--- src/rtl/wheel_state_buffer.sv ---
// -----------------------------------------------------------------------------
// wheel_state_buffer
//
// Double-buffered store for one wheel's node positions and velocities. The
// committed arrays drive the outputs; the wheel updater streams a new frame
// into shadow arrays, and the frame is copied across only when every node and
// every velocity slot was written before result_in arrived.
//
// Ports
//   clk_in                 single system clock, rising edge
//   rst_in                 asynchronous active-low reset
//   start_in               in IDLE: load init arrays and launch the first frame
//   run_in                 sampled in COMMIT: relaunch (1) or return to IDLE (0)
//   init_nodes_in          [0][i] = x, [1][i] = y initial node positions
//   init_velocities_in     [0][i] = x, [1][i] = y initial node velocities
//   node_x_in/node_y_in    streamed node position beat, node_valid_in qualifies
//   velocity_x_in/_y_in    streamed velocity beat, velocity_valid_in qualifies
//   result_in              updater finished the frame
//   nodes_out              committed node positions
//   velocities_out         committed velocities
//   begin_out              one-cycle pulse telling the updater to start a frame
//   busy_out               high whenever not in IDLE
//   frame_count_out        number of successful commits, wraps at 16 bits
//   err_overflow_out       sticky: a beat arrived with its slot counter full
//   err_short_out          sticky: a commit was aborted for missing beats
//
// Configuration
//   WHEEL_STATE_BUFFER_ERR_EN  when defined, the two error flags are built;
//                              otherwise both error outputs are tied to 0.
// -----------------------------------------------------------------------------
module wheel_state_buffer #(
   parameter int NUM_NODES     = 4,
   parameter int POSITION_SIZE = 17,
   parameter int VELOCITY_SIZE = 12
) (
   input  logic                            clk_in,
   input  logic                            rst_in,
   input  logic                            start_in,
   input  logic                            run_in,
   input  logic signed [POSITION_SIZE-1:0] init_nodes_in      [1:0][NUM_NODES],
   input  logic signed [VELOCITY_SIZE-1:0] init_velocities_in [1:0][NUM_NODES],
   input  logic signed [POSITION_SIZE-1:0] node_x_in,
   input  logic signed [POSITION_SIZE-1:0] node_y_in,
   input  logic                            node_valid_in,
   input  logic signed [VELOCITY_SIZE-1:0] velocity_x_in,
   input  logic signed [VELOCITY_SIZE-1:0] velocity_y_in,
   input  logic                            velocity_valid_in,
   input  logic                            result_in,
   output logic signed [POSITION_SIZE-1:0] nodes_out          [1:0][NUM_NODES],
   output logic signed [VELOCITY_SIZE-1:0] velocities_out     [1:0][NUM_NODES],
   output logic                            begin_out,
   output logic                            busy_out,
   output logic [15:0]                     frame_count_out,
   output logic                            err_overflow_out,
   output logic                            err_short_out
);

   // Counters must reach NUM_NODES itself (the "full" value), the slot index
   // only needs to address NUM_NODES entries.
   localparam int CW = $clog2(NUM_NODES + 1);
   localparam int IW = (NUM_NODES > 1) ? $clog2(NUM_NODES) : 1;
   localparam logic [CW-1:0] FULL = CW'(NUM_NODES);

   typedef enum logic [1:0] {IDLE, LAUNCH, WAIT, COMMIT} state_t;

   state_t state_q, state_d;

   logic signed [POSITION_SIZE-1:0] node_q      [1:0][NUM_NODES];
   logic signed [POSITION_SIZE-1:0] node_d      [1:0][NUM_NODES];
   logic signed [VELOCITY_SIZE-1:0] vel_q       [1:0][NUM_NODES];
   logic signed [VELOCITY_SIZE-1:0] vel_d       [1:0][NUM_NODES];
   logic signed [POSITION_SIZE-1:0] shad_node_q [1:0][NUM_NODES];
   logic signed [POSITION_SIZE-1:0] shad_node_d [1:0][NUM_NODES];
   logic signed [VELOCITY_SIZE-1:0] shad_vel_q  [1:0][NUM_NODES];
   logic signed [VELOCITY_SIZE-1:0] shad_vel_d  [1:0][NUM_NODES];

   logic [CW-1:0] node_cnt_q, node_cnt_d;
   logic [CW-1:0] vel_cnt_q, vel_cnt_d;
   logic [15:0]   frame_q, frame_d;

   logic          node_full;
   logic          vel_full;
   logic          full_commit;
   logic [IW-1:0] node_idx;
   logic [IW-1:0] vel_idx;

   assign node_full   = (node_cnt_q == FULL);
   assign vel_full    = (vel_cnt_q == FULL);
   assign full_commit = node_full && vel_full;
   // Only used when the counter is below FULL, so truncation is safe.
   assign node_idx    = node_cnt_q[IW-1:0];
   assign vel_idx     = vel_cnt_q[IW-1:0];

   always_comb begin
      state_d     = state_q;
      node_d      = node_q;
      vel_d       = vel_q;
      shad_node_d = shad_node_q;
      shad_vel_d  = shad_vel_q;
      node_cnt_d  = node_cnt_q;
      vel_cnt_d   = vel_cnt_q;
      frame_d     = frame_q;

      case (state_q)
         IDLE: begin
            if (start_in) begin
               node_d     = init_nodes_in;
               vel_d      = init_velocities_in;
               node_cnt_d = '0;
               vel_cnt_d  = '0;
               state_d    = LAUNCH;
            end
         end
         LAUNCH: begin
            state_d = WAIT;
         end
         WAIT: begin
            // Streams are independent; a beat landing with result_in is still
            // counted because COMMIT looks at the registered counters.
            if (node_valid_in && !node_full) begin
               shad_node_d[0][node_idx] = node_x_in;
               shad_node_d[1][node_idx] = node_y_in;
               node_cnt_d               = node_cnt_q + 1'b1;
            end
            if (velocity_valid_in && !vel_full) begin
               shad_vel_d[0][vel_idx] = velocity_x_in;
               shad_vel_d[1][vel_idx] = velocity_y_in;
               vel_cnt_d              = vel_cnt_q + 1'b1;
            end
            if (result_in) begin
               state_d = COMMIT;
            end
         end
         COMMIT: begin
            if (full_commit) begin
               node_d  = shad_node_q;
               vel_d   = shad_vel_q;
               frame_d = frame_q + 16'd1;
            end
            node_cnt_d = '0;
            vel_cnt_d  = '0;
            state_d    = run_in ? LAUNCH : IDLE;
         end
         default: state_d = IDLE;
      endcase
   end

   always_ff @(posedge clk_in or negedge rst_in) begin
      if (!rst_in) begin
         state_q     <= IDLE;
         node_q      <= '{default: '0};
         vel_q       <= '{default: '0};
         shad_node_q <= '{default: '0};
         shad_vel_q  <= '{default: '0};
         node_cnt_q  <= '0;
         vel_cnt_q   <= '0;
         frame_q     <= '0;
      end else begin
         state_q     <= state_d;
         node_q      <= node_d;
         vel_q       <= vel_d;
         shad_node_q <= shad_node_d;
         shad_vel_q  <= shad_vel_d;
         node_cnt_q  <= node_cnt_d;
         vel_cnt_q   <= vel_cnt_d;
         frame_q     <= frame_d;
      end
   end

   assign nodes_out       = node_q;
   assign velocities_out  = vel_q;
   assign frame_count_out = frame_q;
   assign begin_out       = (state_q == LAUNCH);
   assign busy_out        = (state_q != IDLE);

`ifdef WHEEL_STATE_BUFFER_ERR_EN
   logic err_ovf_q, err_ovf_d;
   logic err_short_q, err_short_d;

   always_comb begin
      err_ovf_d   = err_ovf_q;
      err_short_d = err_short_q;
      if (state_q == IDLE && start_in) begin
         err_ovf_d   = 1'b0;
         err_short_d = 1'b0;
      end else begin
         if (state_q == WAIT &&
             ((node_valid_in && node_full) || (velocity_valid_in && vel_full))) begin
            err_ovf_d = 1'b1;
         end
         if (state_q == COMMIT && !full_commit) begin
            err_short_d = 1'b1;
         end
      end
   end

   always_ff @(posedge clk_in or negedge rst_in) begin
      if (!rst_in) begin
         err_ovf_q   <= 1'b0;
         err_short_q <= 1'b0;
      end else begin
         err_ovf_q   <= err_ovf_d;
         err_short_q <= err_short_d;
      end
   end

   assign err_overflow_out = err_ovf_q;
   assign err_short_out    = err_short_q;
`else
   assign err_overflow_out = 1'b0;
   assign err_short_out    = 1'b0;
`endif

endmodule

--- config.mk ---
export PLATFORM = asap7
export DESIGN_NAME = wheel_state_buffer
export DESIGN_NICKNAME = d
export VERILOG_FILES = /design/src/rtl/wheel_state_buffer.sv
export SDC_FILE = /design/constraint.sdc
export NUM_CORES = 1
export LEC_CHECK = 0
export BUFFER_PORTS_ARGS = -buffer_cell BUFx3_ASAP7_75t_R
export CAP_MARGIN = 20
export CORE_UTILIZATION = 50
export CORNER = TC
export CTS_CLUSTER_DIAMETER = 8
export DETAILED_ROUTE_END_ITERATION = 8
export HOLD_SLACK_MARGIN = 8.0
export MAX_ROUTING_LAYER = M5
export PLACE_DENSITY_LB_ADDON = 0.2
export SLEW_MARGIN = 20
export SYNTH_ARGS = -nofsm -noshare
export SYNTH_HDL_FRONTEND = slang
export SYNTH_SLANG_ARGS = --single-unit
--- constraint.sdc ---
# times in ps, capacitances in fF
create_clock -name clk_in -period 330 [get_ports clk_in]
set_clock_uncertainty 5 [all_clocks]
set_input_delay 49.5 -clock clk_in [delete_from_list [all_inputs] [get_ports clk_in]]
set_output_delay 49.5 -clock clk_in [all_outputs]
set_load 2 [all_outputs]
==> results of run 1 <==
==> metrics by stage <==
stage	cells	cell area (µm²)	hold slack, ps
global placement	3570	424	49.3
global route	4240	485	8.22
floorplan	2896	373	23.3
CTS	4226	483	8.12
finish	4240	485	11.6
detailed placement	3570	424	49.2
==> cell families (layout without fill, tap and decap cells) <==
logic type | count (synthesis) | in the layout | share of synthesized area
buffers and inverters | 442 | 1543 | 0.0714
xor gates and xnor gates | 15 | 15 | 0.00709
and+or+nand+nor | 747 | 747 | 0.188
other | 2 | 490 | 0.000249
AOI/OAI and AO/OA | 714 | 714 | 0.207
DFF | 488 | 488 | 0.526
==> final cells by class <==
| cell class | instances | area share |
|---|---|---|
| inverters | 257 | 0.0232 |
| multi-input cells | 1476 | 0.292 |
| flip-flops and latches | 488 | 0.381 |
| repair buffers | 1221 | 0.211 |
| well taps | 243 | 0.0146 |
| clock buffers | 39 | 0.0237 |
| clock inverters | 26 | 0.0104 |
| tie cells | 490 | 0.0442 |
==> cells in the mapped netlist, types with 3 or more instances <==
| cell | instances |
|---|---|
| DFFASRHQNx1_ASAP7_75t_R | 488 |
| INVx1_ASAP7_75t_R | 257 |
| OR3x1_ASAP7_75t_R | 239 |
| AO21x1_ASAP7_75t_R | 238 |
| OAI21x1_ASAP7_75t_R | 238 |
| NAND2x1_ASAP7_75t_R | 237 |
| NOR2x1_ASAP7_75t_R | 235 |
| OA21x2_ASAP7_75t_R | 235 |
| BUFx2_ASAP7_75t_R | 162 |
| BUFx3_ASAP7_75t_R | 22 |
| XNOR2x2_ASAP7_75t_R | 9 |
| AND2x2_ASAP7_75t_R | 8 |
| AND5x1_ASAP7_75t_R | 7 |
| OR4x1_ASAP7_75t_R | 6 |
| OR5x1_ASAP7_75t_R | 6 |
| XNOR2x1_ASAP7_75t_R | 6 |
| AND3x1_ASAP7_75t_R | 4 |
| OR2x2_ASAP7_75t_R | 3 |
==> state kept, by name, indices dropped and copies added, names as in the netlist <==
register         flops
velocities_out      96
shad_node_q        136
state_q              2
nodes_out          136
vel_cnt_q            3
shad_vel_q          96
node_cnt_q           3
frame_count_out     16
==> what timing repair did <==
action	in CTS	in global routing
setup endpoints to repair	0	104
resized for setup	0	5
setup buffers	0	7
endpoints found under the hold margin	525	6
hold buffers	591	6
==> per-layer routing <==
| layer | global-route usage | share of wire | vias up |
|---|---|---|---|
| M1 | - | - | 10400 |
| M2 | 0.337 | 0.33 | 16000 |
| M3 | 0.294 | 0.50 | 2553 |
| M4 | 0.0374 | 0.13 | 407 |
| M5 | 0.0354 | 0.041 | 0 |
| M6 | - | 0 | 0 |
| M7 | - | 0 | - |
==> worst max path at each step <==
stage                        startpoint               to  slack, ps  cells after the start
final                        state_q[1]    nodes_out[45]        -25                      8
after global routing      node_cnt_q[1]   nodes_out[103]        -30                      6
after global placement       state_q[1]   nodes_out[113]         25                      6
after detailed placement     state_q[1]   nodes_out[102]         19                      6
after CTS                    state_q[0]        begin_out          2                      4
after floorplan              state_q[1]  shad_node_q[41]         20                      6
==> critical path, cell delays in order (launching register included) <==
cell,delay (ps)
DFFASRHQNx1_ASAP7_75t_R,63
BUFx3_ASAP7_75t_R,30
OR2x2_ASAP7_75t_R,27
BUFx6f_ASAP7_75t_R,24
BUFx3_ASAP7_75t_R,23
BUFx24_ASAP7_75t_R,30
NAND2x1_ASAP7_75t_R,47
OA21x2_ASAP7_75t_R,30
OAI21x1_ASAP7_75t_R,9
==> power groups by stage <==
stage / registers, µW / clock network, µW / logic, µW
after floorplan: 3300 / 0 / 3010
after global placement: 3430 / 0 / 4000
after detailed placement: 3430 / 0 / 4060
after CTS: 3410 / 1590 / 4200
after global routing: 3440 / 1640 / 4440
final: 3420 / 1590 / 4270
==> results.txt, run 1 <==
- Area of the placeable core: 693 µm²
- Final max-slew violation count: 0
- Layout cell share with drive strength beyond 1: 0.387
- Worst setup path category: flop to flop
- Sum of M3 wire segment lengths after detailed routing: between 4 and 5 mm
- Of the total power, the clock network draws 0.171.
- The root buffer cell chosen for the clock tree is BUFx8_ASAP7_75t_R.
- Worst setup timing slack at the placement stage: 19.4 ps
- Final routed DRC violation total: 0
- Relative area change from synthesis to final layout: 37.9%
- The first global-routing pass estimated around 15 mm of wire.
- After synthesis, the netlist uses 26 different library cells.
* Clk sink count: 488
- Die width: about 29 µm
- Clock transition at the registers of the reported paths: 18 ps
- The checks that failed: negative setup slack.
- Once layout is complete, the utilization of the core stands at 0.700.
* Crit path DAT: approximately 430 ps
- Number of standard-cell rows in the floorplan: 97
* Comb power frac: 0.460
* Count of max-cap constraint violations: 0
- Overall power of the completed layout: between 9000 and 10000 µW
- In this run the power density over the cells is about 19000 mW/mm².
- Fraction of registers with async set/reset: 1.00
* Sequential power share: 0.368
- Largest area contributor in the netlist: DFFASRHQNx1_ASAP7_75t_R
* Sequential cell area in the final layout: approximately 180 µm²
- Outcome: complete, but fails checks
- Number of buffers inserted during clock tree synthesis: 37
- Via count of the first global-routing pass: ~27k
- Final hold violations: 0
- The setup check on the worst reg-to-reg path leaves a slack of -25 ps.
* Kind of end point of the critical path: flop
* Fraction of power spent switching nets: 0.378
- Internal Power: between 5000 and 6000 µW
* Effective utilization at floorplan: 0.507
- In the detailed route, the total length drawn on M4 is 1.34 mm.
- Filler cell count: ~3.2k
- Reg-to-Reg Start: state_q[1]
* Net count, final: ~4.3k
- The detail route stage leaves a number of antenna-violating nets equal to 0.
- In the final timing run, aggregate negative setup slack is -908 ps.
- Drt first-iter violations: 803
- In this run the static leakage power is 0.348 µW.
* Share of the synthesized area in the top cell type: 0.526
- For this run, the number of Yosys warnings is 1.
- Source-to-sink clock delay at the later pin of the worst-skew pair: ~95 ps
- Setup slack on the critical path of the routed design comes to -25.2 ps.
- Measured against its own limit, the worst slew margin works out to 0.314.
- Across the VDD grid, the largest voltage drop is 9.18 mV.
- Clock Tree Buf Depth: 3
- Commonest cells after routing, fill and taps aside: 597 x BUFx2_ASAP7_75t_R, 577 x BUFx3_ASAP7_75t_R, 488 x DFFASRHQNx1_ASAP7_75t_R, 488 x TIEHIx1_ASAP7_75t_R, 256 x INVx1_ASAP7_75t_R
* GRT Resource Usage Total: 0.187
* Area of the die: between 800 and 900 µm²
* Number of iterations in the first detailed-routing pass: 4
- Vias post-DR: 29.4k
- Mean post-synth cell area: ~0.15 µm²
- Entering global routing, the biggest net connects 115 pins.
- The multi-input combinational cells in the finished layout cover a total of around 140 µm².
* Setup-failing EPs final: between 80 and 90
* Sequential fraction of the synthesis area: 0.526
- Wl on M2: between 3 and 4 mm
* # diodes: 0
* Net load switching power: about 3500 µW
- Critical path startpoint category: flop
- Number of port buffers: about 550
- At the end of routability-driven placement, the weighted congestion stood at between 0.6 and 0.7.
* TritonCTS clock tree: built
- Slew at the pin with the worst max-slew slack: approximately 220 ps
* Largest fanout on the critical path: between 90 and 100
- Most common cell after layout, fill and taps aside: BUFx2_ASAP7_75t_R
* Achievable frequency: about 2800 MHz
- Post-DP HPWL: between 6 and 7 mm
- In this run the most critical hold path is launched from node_y_in[8].
- Min Clock Period, post-route: roughly 360 ps
* Post-synth top flop: DFFASRHQNx1_ASAP7_75t_R
- The die is between 20 and 30 µm tall.
- Worst reg2reg endpoint: nodes_out[45]
- GR Overflow Total: 0
* Wire per inst: approximately 2.4 µm
* Worst reg2reg path depth: 8
- The routed design has roughly 10 mm of wire.
- H-tree depth reported by CTS: 2
* Crit path required time: slightly above 400 ps
- I/O Pins: 549
- Counting every instance in the synthesized netlist gives 2408.
- Sorting the synthesized cells by area gives the leading types as DFFASRHQNx1_ASAP7_75t_R 53%, OAI21x1_ASAP7_75t_R 7.9%, OA21x2_ASAP7_75t_R 6.8%.
* Mean number of vias per cell: between 6 and 7
- For hold timing, the worst endpoint is shad_node_q[76].
- The min-delay analysis places its worst path in the category input pin to flop.
- Post-Syn Area: between 300 and 400 µm²
- Hold path depth: 4
- Share of the cycle needed by the critical path after routing: 1.08
- The synthesized design contains 488 register bits.
Note: power is estimated with default switching activity, not from simulation.
==> inputs of run 2 (changes only) <==
--- a/config.mk
+++ b/config.mk
@@ -14,6 +14,7 @@
 export HOLD_SLACK_MARGIN = 8.0
 export MAX_ROUTING_LAYER = M5
 export PLACE_DENSITY_LB_ADDON = 0.2
+export RECOVER_POWER = 50
 export SLEW_MARGIN = 20
 export SYNTH_ARGS = -nofsm -noshare
 export SYNTH_HDL_FRONTEND = slang
==> results.txt, run 2 (synthesized netlist as in run 1, its figures left out) <==
- Slew Limit Headroom: 0.0467 (-0.267)
* Overall die height: 28.5 µm (unchanged)
* Final max-slew violation count: 0 (unchanged)
- # diodes: 0 (unchanged)
* Post-route ant nets: 0 (unchanged)
- The final-stage net count is 4268 (unchanged).
- The proportion of layout cells with a drive suffix above 1 is 0.387 (unchanged).
* Critical path startpoint category: flop
- Maximum number of pins on one net before global-route repair: 115 (unchanged)
- The depth of the worst register-to-register path is 6 (-2).
- The maximum fanout count along the critical path came to 94 (-2.1%).
- The number of optimization iterations in the first detailed-route pass came to 4 (unchanged).
- The flop-to-flop setup slack came to -32 ps (-7 ps).
* Crit path DAT: 426 ps (-4 ps)
* Min Clock Period, post-route: 362 ps (+7.18 ps)
* Global-route wire length before repair: 15.2 mm (unchanged)
* Effective utilization at floorplan: 0.507 (unchanged)
- The wire length on M3 was 4.97 mm (-0.12%).
- Final hold violations: 0 (unchanged)
* Fraction of the core area covered by cells at the end of the flow: 0.699 (-0.000989)
- The number of filler cells placed in the layout came to 3240 (unchanged).
- Leaving out fill and tap cells, the most frequent cell in the layout is BUFx2_ASAP7_75t_R.
- The run finished, with violations left.
* Mean number of vias per cell: 6.92 (about the same)
* Kind of end point of the critical path: flop
- The sum of buffers and inverters on the critical path was 2 (-2).
- The data required time at the worst endpoint came to 394 ps (-11 ps).
- Clock transition at the registers of the reported paths: 21 ps (+2 ps)
* Share of the cycle needed by the critical path after routing: 1.10 (+0.0218)
- The total vias in the final route was 29.4k (-0.037%).
- For this design, the slowest cell found on the critical path is DFFASRHQNx1_ASAP7_75t_R.
* Worst Hold Class: input pin to flop
- Clk sink count: 488 (unchanged)
- Reg-to-Reg Start: node_cnt_q[1]
* GR Overflow Total: 0 (unchanged)
- The number of buffers inserted by port buffering came to 546 (unchanged).
- Worst reg2reg endpoint: nodes_out[103]
* Area of the placeable core: 693 µm² (unchanged)
- Last weighted congestion value of the routability-driven placer: 0.650 (unchanged)
- The delay of the slowest cell on the worst path came to 71 ps (+7 ps).
* Overall power of the completed layout: 9270 µW (about the same)
- Destination of the worst hold path: shad_node_q[5]
- Slew at the pin with the worst max-slew slack: 305 ps (+85.5 ps)
- Post-DP HPWL: 6.72 mm (unchanged)
* Drt first-iter violations: 783 (-2.5%)
- PwrDens: 19100 mW/mm² (about the same)
* Violated checks: negative setup slack
- Area of the die: 813 µm² (unchanged)
- Wire per inst: 2.36 µm (about the same)
- The count of boundary I/O pins came to 549 (unchanged).
- The number of placement rows was 97 (unchanged).
- Setup-failing EPs final: 65 (-21%)
* Relative area change from synthesis to final layout: 37.7%
- The wire length reported by the detailed router came to 10.0 mm (about the same).
- The worst setup slack after layout came to -32.4 ps (-7.18 ps).
- Leaving out fill and tap cells, the most frequent cells in the layout are 610 x BUFx2_ASAP7_75t_R, 571 x BUFx3_ASAP7_75t_R, 488 x DFFASRHQNx1_ASAP7_75t_R, 488 x TIEHIx1_ASAP7_75t_R, 256 x INVx1_ASAP7_75t_R.
* Worst setup path category: flop to flop
- Hold path depth: 4 (unchanged)
- The number of global-route vias before repair was 26.9k (unchanged).
- Cell-by-cell listing of the critical path: AND2x2, AND5x2, BUFx3, BUFx12f, OR3x1, OAI21x1
- The worst hold path begins at node_x_in[5].
* Highest ir drop seen on vdd: 9.20 mV (+0.20%)
- The M2 wire length came to 3.28 mm (-0.27%).
* Static Leakage: 0.347 µW (-0.38%)
- In this run the clock root is driven by a BUFx8_ASAP7_75t_R.
- Die width: 28.5 µm (unchanged)
- TritonCTS built the clock tree.
* GRT Resource Usage Total: 0.187 (unchanged)
* H-tree depth reported by CTS: 2 (unchanged)
- The final instance area was 484 µm² (-0.14%).
* M4 wirelength from detailed routing: 1.34 mm (+0.30%)
- The maximum buffer depth of the clock tree was 3 (unchanged).
- The worst-skew pair later-pin latency came to 94 ps (about the same).
- The clock buffer count from CTS is 37 (unchanged).
- The number of DRC violations after detailed routing was 0 (unchanged).
* Count of max-cap constraint violations: 0 (unchanged)
- Broken down by cell family, the worst path's largest delay share belongs to simple AND/OR/NAND/NOR gates.
* Placement Cell Area: 424 µm² (unchanged)
- Achievable frequency: 2760 MHz (-2.0%)
[run 2: cell count changes in the layout (fill, tap and decap cells not counted)]
cell                delta
BUFx2_ASAP7_75t_R     +13
BUFx3_ASAP7_75t_R      -6
BUFx12_ASAP7_75t_R     -1
BUFx6f_ASAP7_75t_R     -6
[run 2: area by class of cell]
class                      count  area [µm²]  area share
clock inverter                26        5.06      0.0104
sequential                   488         185       0.382
tie                          490        21.4      0.0442
inverter                     257        11.3      0.0232
timing repair buffer        1221         102       0.210
tap                          243        7.09      0.0146
clock buffer                  39        11.5      0.0237
multi-input combinational   1476         142       0.292
[run 2: where the power goes]
part           switching (µW)  leakage [µW]  internal (µW)
Combinational            2140         0.238           2130
Clock                     780        0.0228            806
Sequential                581        0.0867           2830
[run 2: what timing repair did]
action                                 4_1_cts  5_1_grt
endpoints found under the hold margin      525        6
resized for setup                            0        5
hold buffers                               591        6
setup buffers                                0        7
setup endpoints to repair                    0      104
[run 2: worst reg2reg max path, stage by stage, from the launching register on]
cell and delay [ps]:
DFFASRHQNx1_ASAP7_75t_R 71, AND2x2_ASAP7_75t_R 33, AND5x2_ASAP7_75t_R 29, BUFx3_ASAP7_75t_R 27, BUFx12f_ASAP7_75t_R 25, OR3x1_ASAP7_75t_R 140, OAI21x1_ASAP7_75t_R 11
[run 2: worst max-delay path by stage]
stage / startpoint / endpoint / slack [ps] / cells after the start
after floorplan: state_q[1] / shad_node_q[41] / 20 / 6
after global placement: state_q[1] / nodes_out[113] / 25 / 6
after detailed placement: state_q[1] / nodes_out[102] / 19 / 6
after CTS: state_q[0] / begin_out / 2 / 4
after global routing: node_cnt_q[1] / nodes_out[103] / -30 / 6
final: node_cnt_q[1] / nodes_out[103] / -32 / 6
[run 2: metal layers]
metal | share of wire | vias to the layer above | track usage
M1 | - | 10400 | -
M5 | 0.041 | 0 | 0.0354
M7 | 0 | - | -
M2 | 0.33 | 15900 | 0.337
M3 | 0.50 | 2590 | 0.294
M4 | 0.13 | 397 | 0.0374
M6 | 0 | 0 | -
[run 2: through the flow]
step / worst slack (ps) / cells / hold slack, ps / setup TNS (ps)
after global routing: -30.2 / 4240 / 8.22 / -682
after CTS: 1.91 / 4226 / 8.12 / 0
after global placement: 25.4 / 3570 / 49.3 / 0
after floorplan: 20.2 / 2896 / 23.3 / 0
final: -32.4 / 4240 / 11.5 / -742
after detailed placement: 19.4 / 3570 / 49.2 / 0
==> inputs of run 3 (changes only) <==
--- a/config.mk
+++ b/config.mk
@@ -5,8 +5,7 @@
 export SDC_FILE = /design/constraint.sdc
 export NUM_CORES = 1
 export LEC_CHECK = 0
-export BUFFER_PORTS_ARGS = -buffer_cell BUFx3_ASAP7_75t_R
-export CAP_MARGIN = 20
+export BUFFER_PORTS_ARGS = -buffer_cell BUFx4_ASAP7_75t_R
 export CORE_UTILIZATION = 50
 export CORNER = TC
 export CTS_CLUSTER_DIAMETER = 8
@@ -15,6 +14,7 @@
 export MAX_ROUTING_LAYER = M5
 export PLACE_DENSITY_LB_ADDON = 0.2
 export RECOVER_POWER = 50
+export REMOVE_ABC_BUFFERS = 1
 export SLEW_MARGIN = 20
 export SYNTH_ARGS = -nofsm -noshare
 export SYNTH_HDL_FRONTEND = slang
==> results.txt, run 3 (synthesized netlist as in run 1, its figures left out) <==
- Outcome: complete, but fails checks
* Violated checks: max-capacitance violations, max-slew violations, negative setup slack
- Overall power of the completed layout: 9180 µW (-0.89%)
- The setup path with the least slack is of type flop to flop.
- Filler cell count: 3411 (+5.3%)
- Area of the placeable core: 693 µm² (unchanged)
* Global-route wire length before repair: 14.2 mm (-6.7%)
* Kind of end point of the critical path: flop
- The period utilization is 1.02 (-0.0826).
- Achievable frequency: 2980 MHz (+8.1%)
- Die width: 28.5 µm (unchanged)
- The final instance area came to 473 µm² (-2.4%).
* Number of standard-cell rows in the floorplan: 97 (unchanged)
- The final global-route overflow total was 0 (unchanged).
- Comb power frac: 0.464 (+0.004)
- Fraction of the core area covered by cells at the end of the flow: 0.682 (-0.0171)
- The reported leakage power was 0.336 µW (-3.2%).
- Layout cell share with drive strength beyond 1: 0.347 (-0.0401)
* Wl on M2: 3.10 mm (-5.6%)
* Last weighted congestion value of the routability-driven placer: 0.633 (-2.6%)
* Number of iterations in the first detailed-routing pass: 4 (unchanged)
* M4 wirelength from detailed routing: 1.06 mm (-21%)
- The power per unit of standard cell area is 19400 mW/mm² (+1.6%).
- Post-route worst setup slack: -5.11 ps (+27.3 ps)
* Hold slack final: 13.8 ps (+2.27 ps)
- The wire length reported by the detailed router came to 9.25 mm (-7.6%).
- The sequential standard cell area is 185 µm² (unchanged).
- Slew Limit Headroom: -0.624 (-0.671)
* Post-route ant nets: 0 (unchanged)
- Critical path startpoint category: flop
* Drt first-iter violations: 732 (-6.5%)
* Multi-input gate area in the final layout: 142 µm² (unchanged)
* Worst reg2reg path depth: 7 (+1)
* Area of the die: 813 µm² (unchanged)
- Overall die height: 28.5 µm (unchanged)
* Mean number of vias per cell: 6.97 (+0.66%)
* Crit path DAT: 396 ps (-30 ps)
- Hold path depth: 5 (+1)
- TritonCTS clock tree: built
* Crit path required time: 391 ps (-3 ps)
* Highest ir drop seen on vdd: 8.54 mV (-7.1%)
* Final max-slew violation count: 225 (+225)
- The number of buffers inserted by port buffering is 546 (unchanged).
- Clock Tree Buf Depth: 3 (unchanged)
- Relative area change from synthesis to final layout: 34.4%
* Setup-failing EPs final: 17 (-74%)
* Number of buffers inserted during clock tree synthesis: 35 (-5.4%)
- Placement Cell Area: 430 µm² (+1.5%)
* Effective utilization at floorplan: 0.507 (unchanged)
* Sum of M3 wire segment lengths after detailed routing: 4.63 mm (-6.9%)
* GRT Resource Usage Total: 0.173 (-0.0142)
- The maximum level of the CTS H-tree came to 2 (unchanged).
- The count of clock tree sinks came to 488 (unchanged).
- Vias post-DR: 27.8k (-5.1%)
- The switching fraction of total power was 0.367 (-0.0107).
* Source-to-sink clock delay at the later pin of the worst-skew pair: 92 ps (-3 ps)
* Commonest cells after routing, fill and taps aside: 545 x BUFx4_ASAP7_75t_R, 488 x DFFASRHQNx1_ASAP7_75t_R, 488 x TIEHIx1_ASAP7_75t_R
- Most common cell after layout, fill and taps aside: BUFx4_ASAP7_75t_R
- Internal Power: 5810 µW (+0.82%)
- The largest net degree at the start of global routing was 102 (-11%).
* Min Clock Period, post-route: 335 ps (-27.3 ps)
* Via count of the first global-routing pass: 26.1k (-3.1%)
* Net count, final: 4024 (-5.7%)
- The tightest min-delay check is of the input pin to flop type.
- Final routed DRC violation total: 0 (unchanged)
* Clock transition at the registers of the reported paths: 20 ps (about the same)
* Sequential power share: 0.368 (about the same)
* # diodes: 0 (unchanged)
* Count of max-cap constraint violations: 1 (+1)
- Clock Root Buffer: BUFx8_ASAP7_75t_R
- The final routed wire length divided by cell count is 2.31 µm (-1.9%).
- Clock power frac: 0.168 (-0.003)
- The count of boundary I/O pins is 549 (unchanged).
- Net load switching power: 3370 µW (-3.7%)
- The actual transition at the worst max-transition pin was 520 ps (+215 ps).
- The maximum fanout count along the critical path is 79 (-16%).
- Final hold violations: 0 (unchanged)
- Post-DP HPWL: 6.33 mm (-5.8%)
==> run 3: final cells by class <==
type,count,area share
Sequential cell,488,0.391
Multi-Input combinational cell,1476,0.300
Timing Repair Buffer,979,0.192
Tie cell,490,0.0454
Clock buffer,44,0.0254
Inverter,257,0.0238
Tap cell,243,0.0150
Clock inverter,19,0.00737
==> run 3: repair_timing <==
item,CTS,global route
gates cloned,0,1
hold endpoints to repair,519,4
setup endpoints to repair,1,115
setup buffers,2,2
pin swaps,0,5
hold buffers,363,4
gates resized for setup,0,5
==> run 3: power by group through the flow <==
| stage | logic, µW | clock network (µW) | registers (µW) |
|---|---|---|---|
| floorplan | 2690 | 0 | 3280 |
| global placement | 4090 | 0 | 3400 |
| detailed placement | 4140 | 0 | 3410 |
| CTS | 4240 | 1550 | 3370 |
| global route | 4440 | 1600 | 3420 |
| finish | 4260 | 1540 | 3380 |
==> run 3: layer usage <==
layer / track usage / vias up / share of wire
M7: - / - / 0
M6: - / 0 / 0
M5: 0.0400 / 0 / 0.050
M4: 0.0321 / 430 / 0.11
M3: 0.276 / 2206 / 0.50
M2: 0.302 / 15300 / 0.34
M1: - / 9957 / -
==> run 3: worst paths after layout <==
| path | start | endpoint | slack (ps) |
|---|---|---|---|
| worst max-delay path | state_q[1] | nodes_out[62] | -5 |
| worst min-delay path | init_velocities_in[20] | velocities_out[20] | 14 |
| worst max register to register | state_q[1] | nodes_out[62] | -5 |
| worst min register to register | nodes_out[72] | nodes_out[72] | 62 |
| max in group asynchronous | rst_in | nodes_out[76] | 83 |
| min in group asynchronous | rst_in | nodes_out[31] | 38 |
==> run 3: stage by stage <==
| stage | setup WS, ps | instances | TNS (ps) |
|---|---|---|---|
| 3_3_place_gp | 18.3 | 3561 | 0 |
| 4_1_cts | 6.98 | 3989 | 0 |
| 6_report | -5.11 | 3996 | -33.3 |
| 5_1_grt | -0.117 | 3996 | -0.120 |
| 3_5_place_dp | 9.42 | 3561 | 0 |
| 2_1_floorplan | -2163 | 2711 | -540617 |
==> run 3: worst max-delay path: stages (launching register included) <==
cell and delay [ps]:
DFFASRHQNx1_ASAP7_75t_R 72, BUFx3_ASAP7_75t_R 26, NOR2x1_ASAP7_75t_R 12, AND5x2_ASAP7_75t_R 35
BUFx6f_ASAP7_75t_R 29, BUFx10_ASAP7_75t_R 39, OR3x1_ASAP7_75t_R 47, OAI21x1_ASAP7_75t_R 10
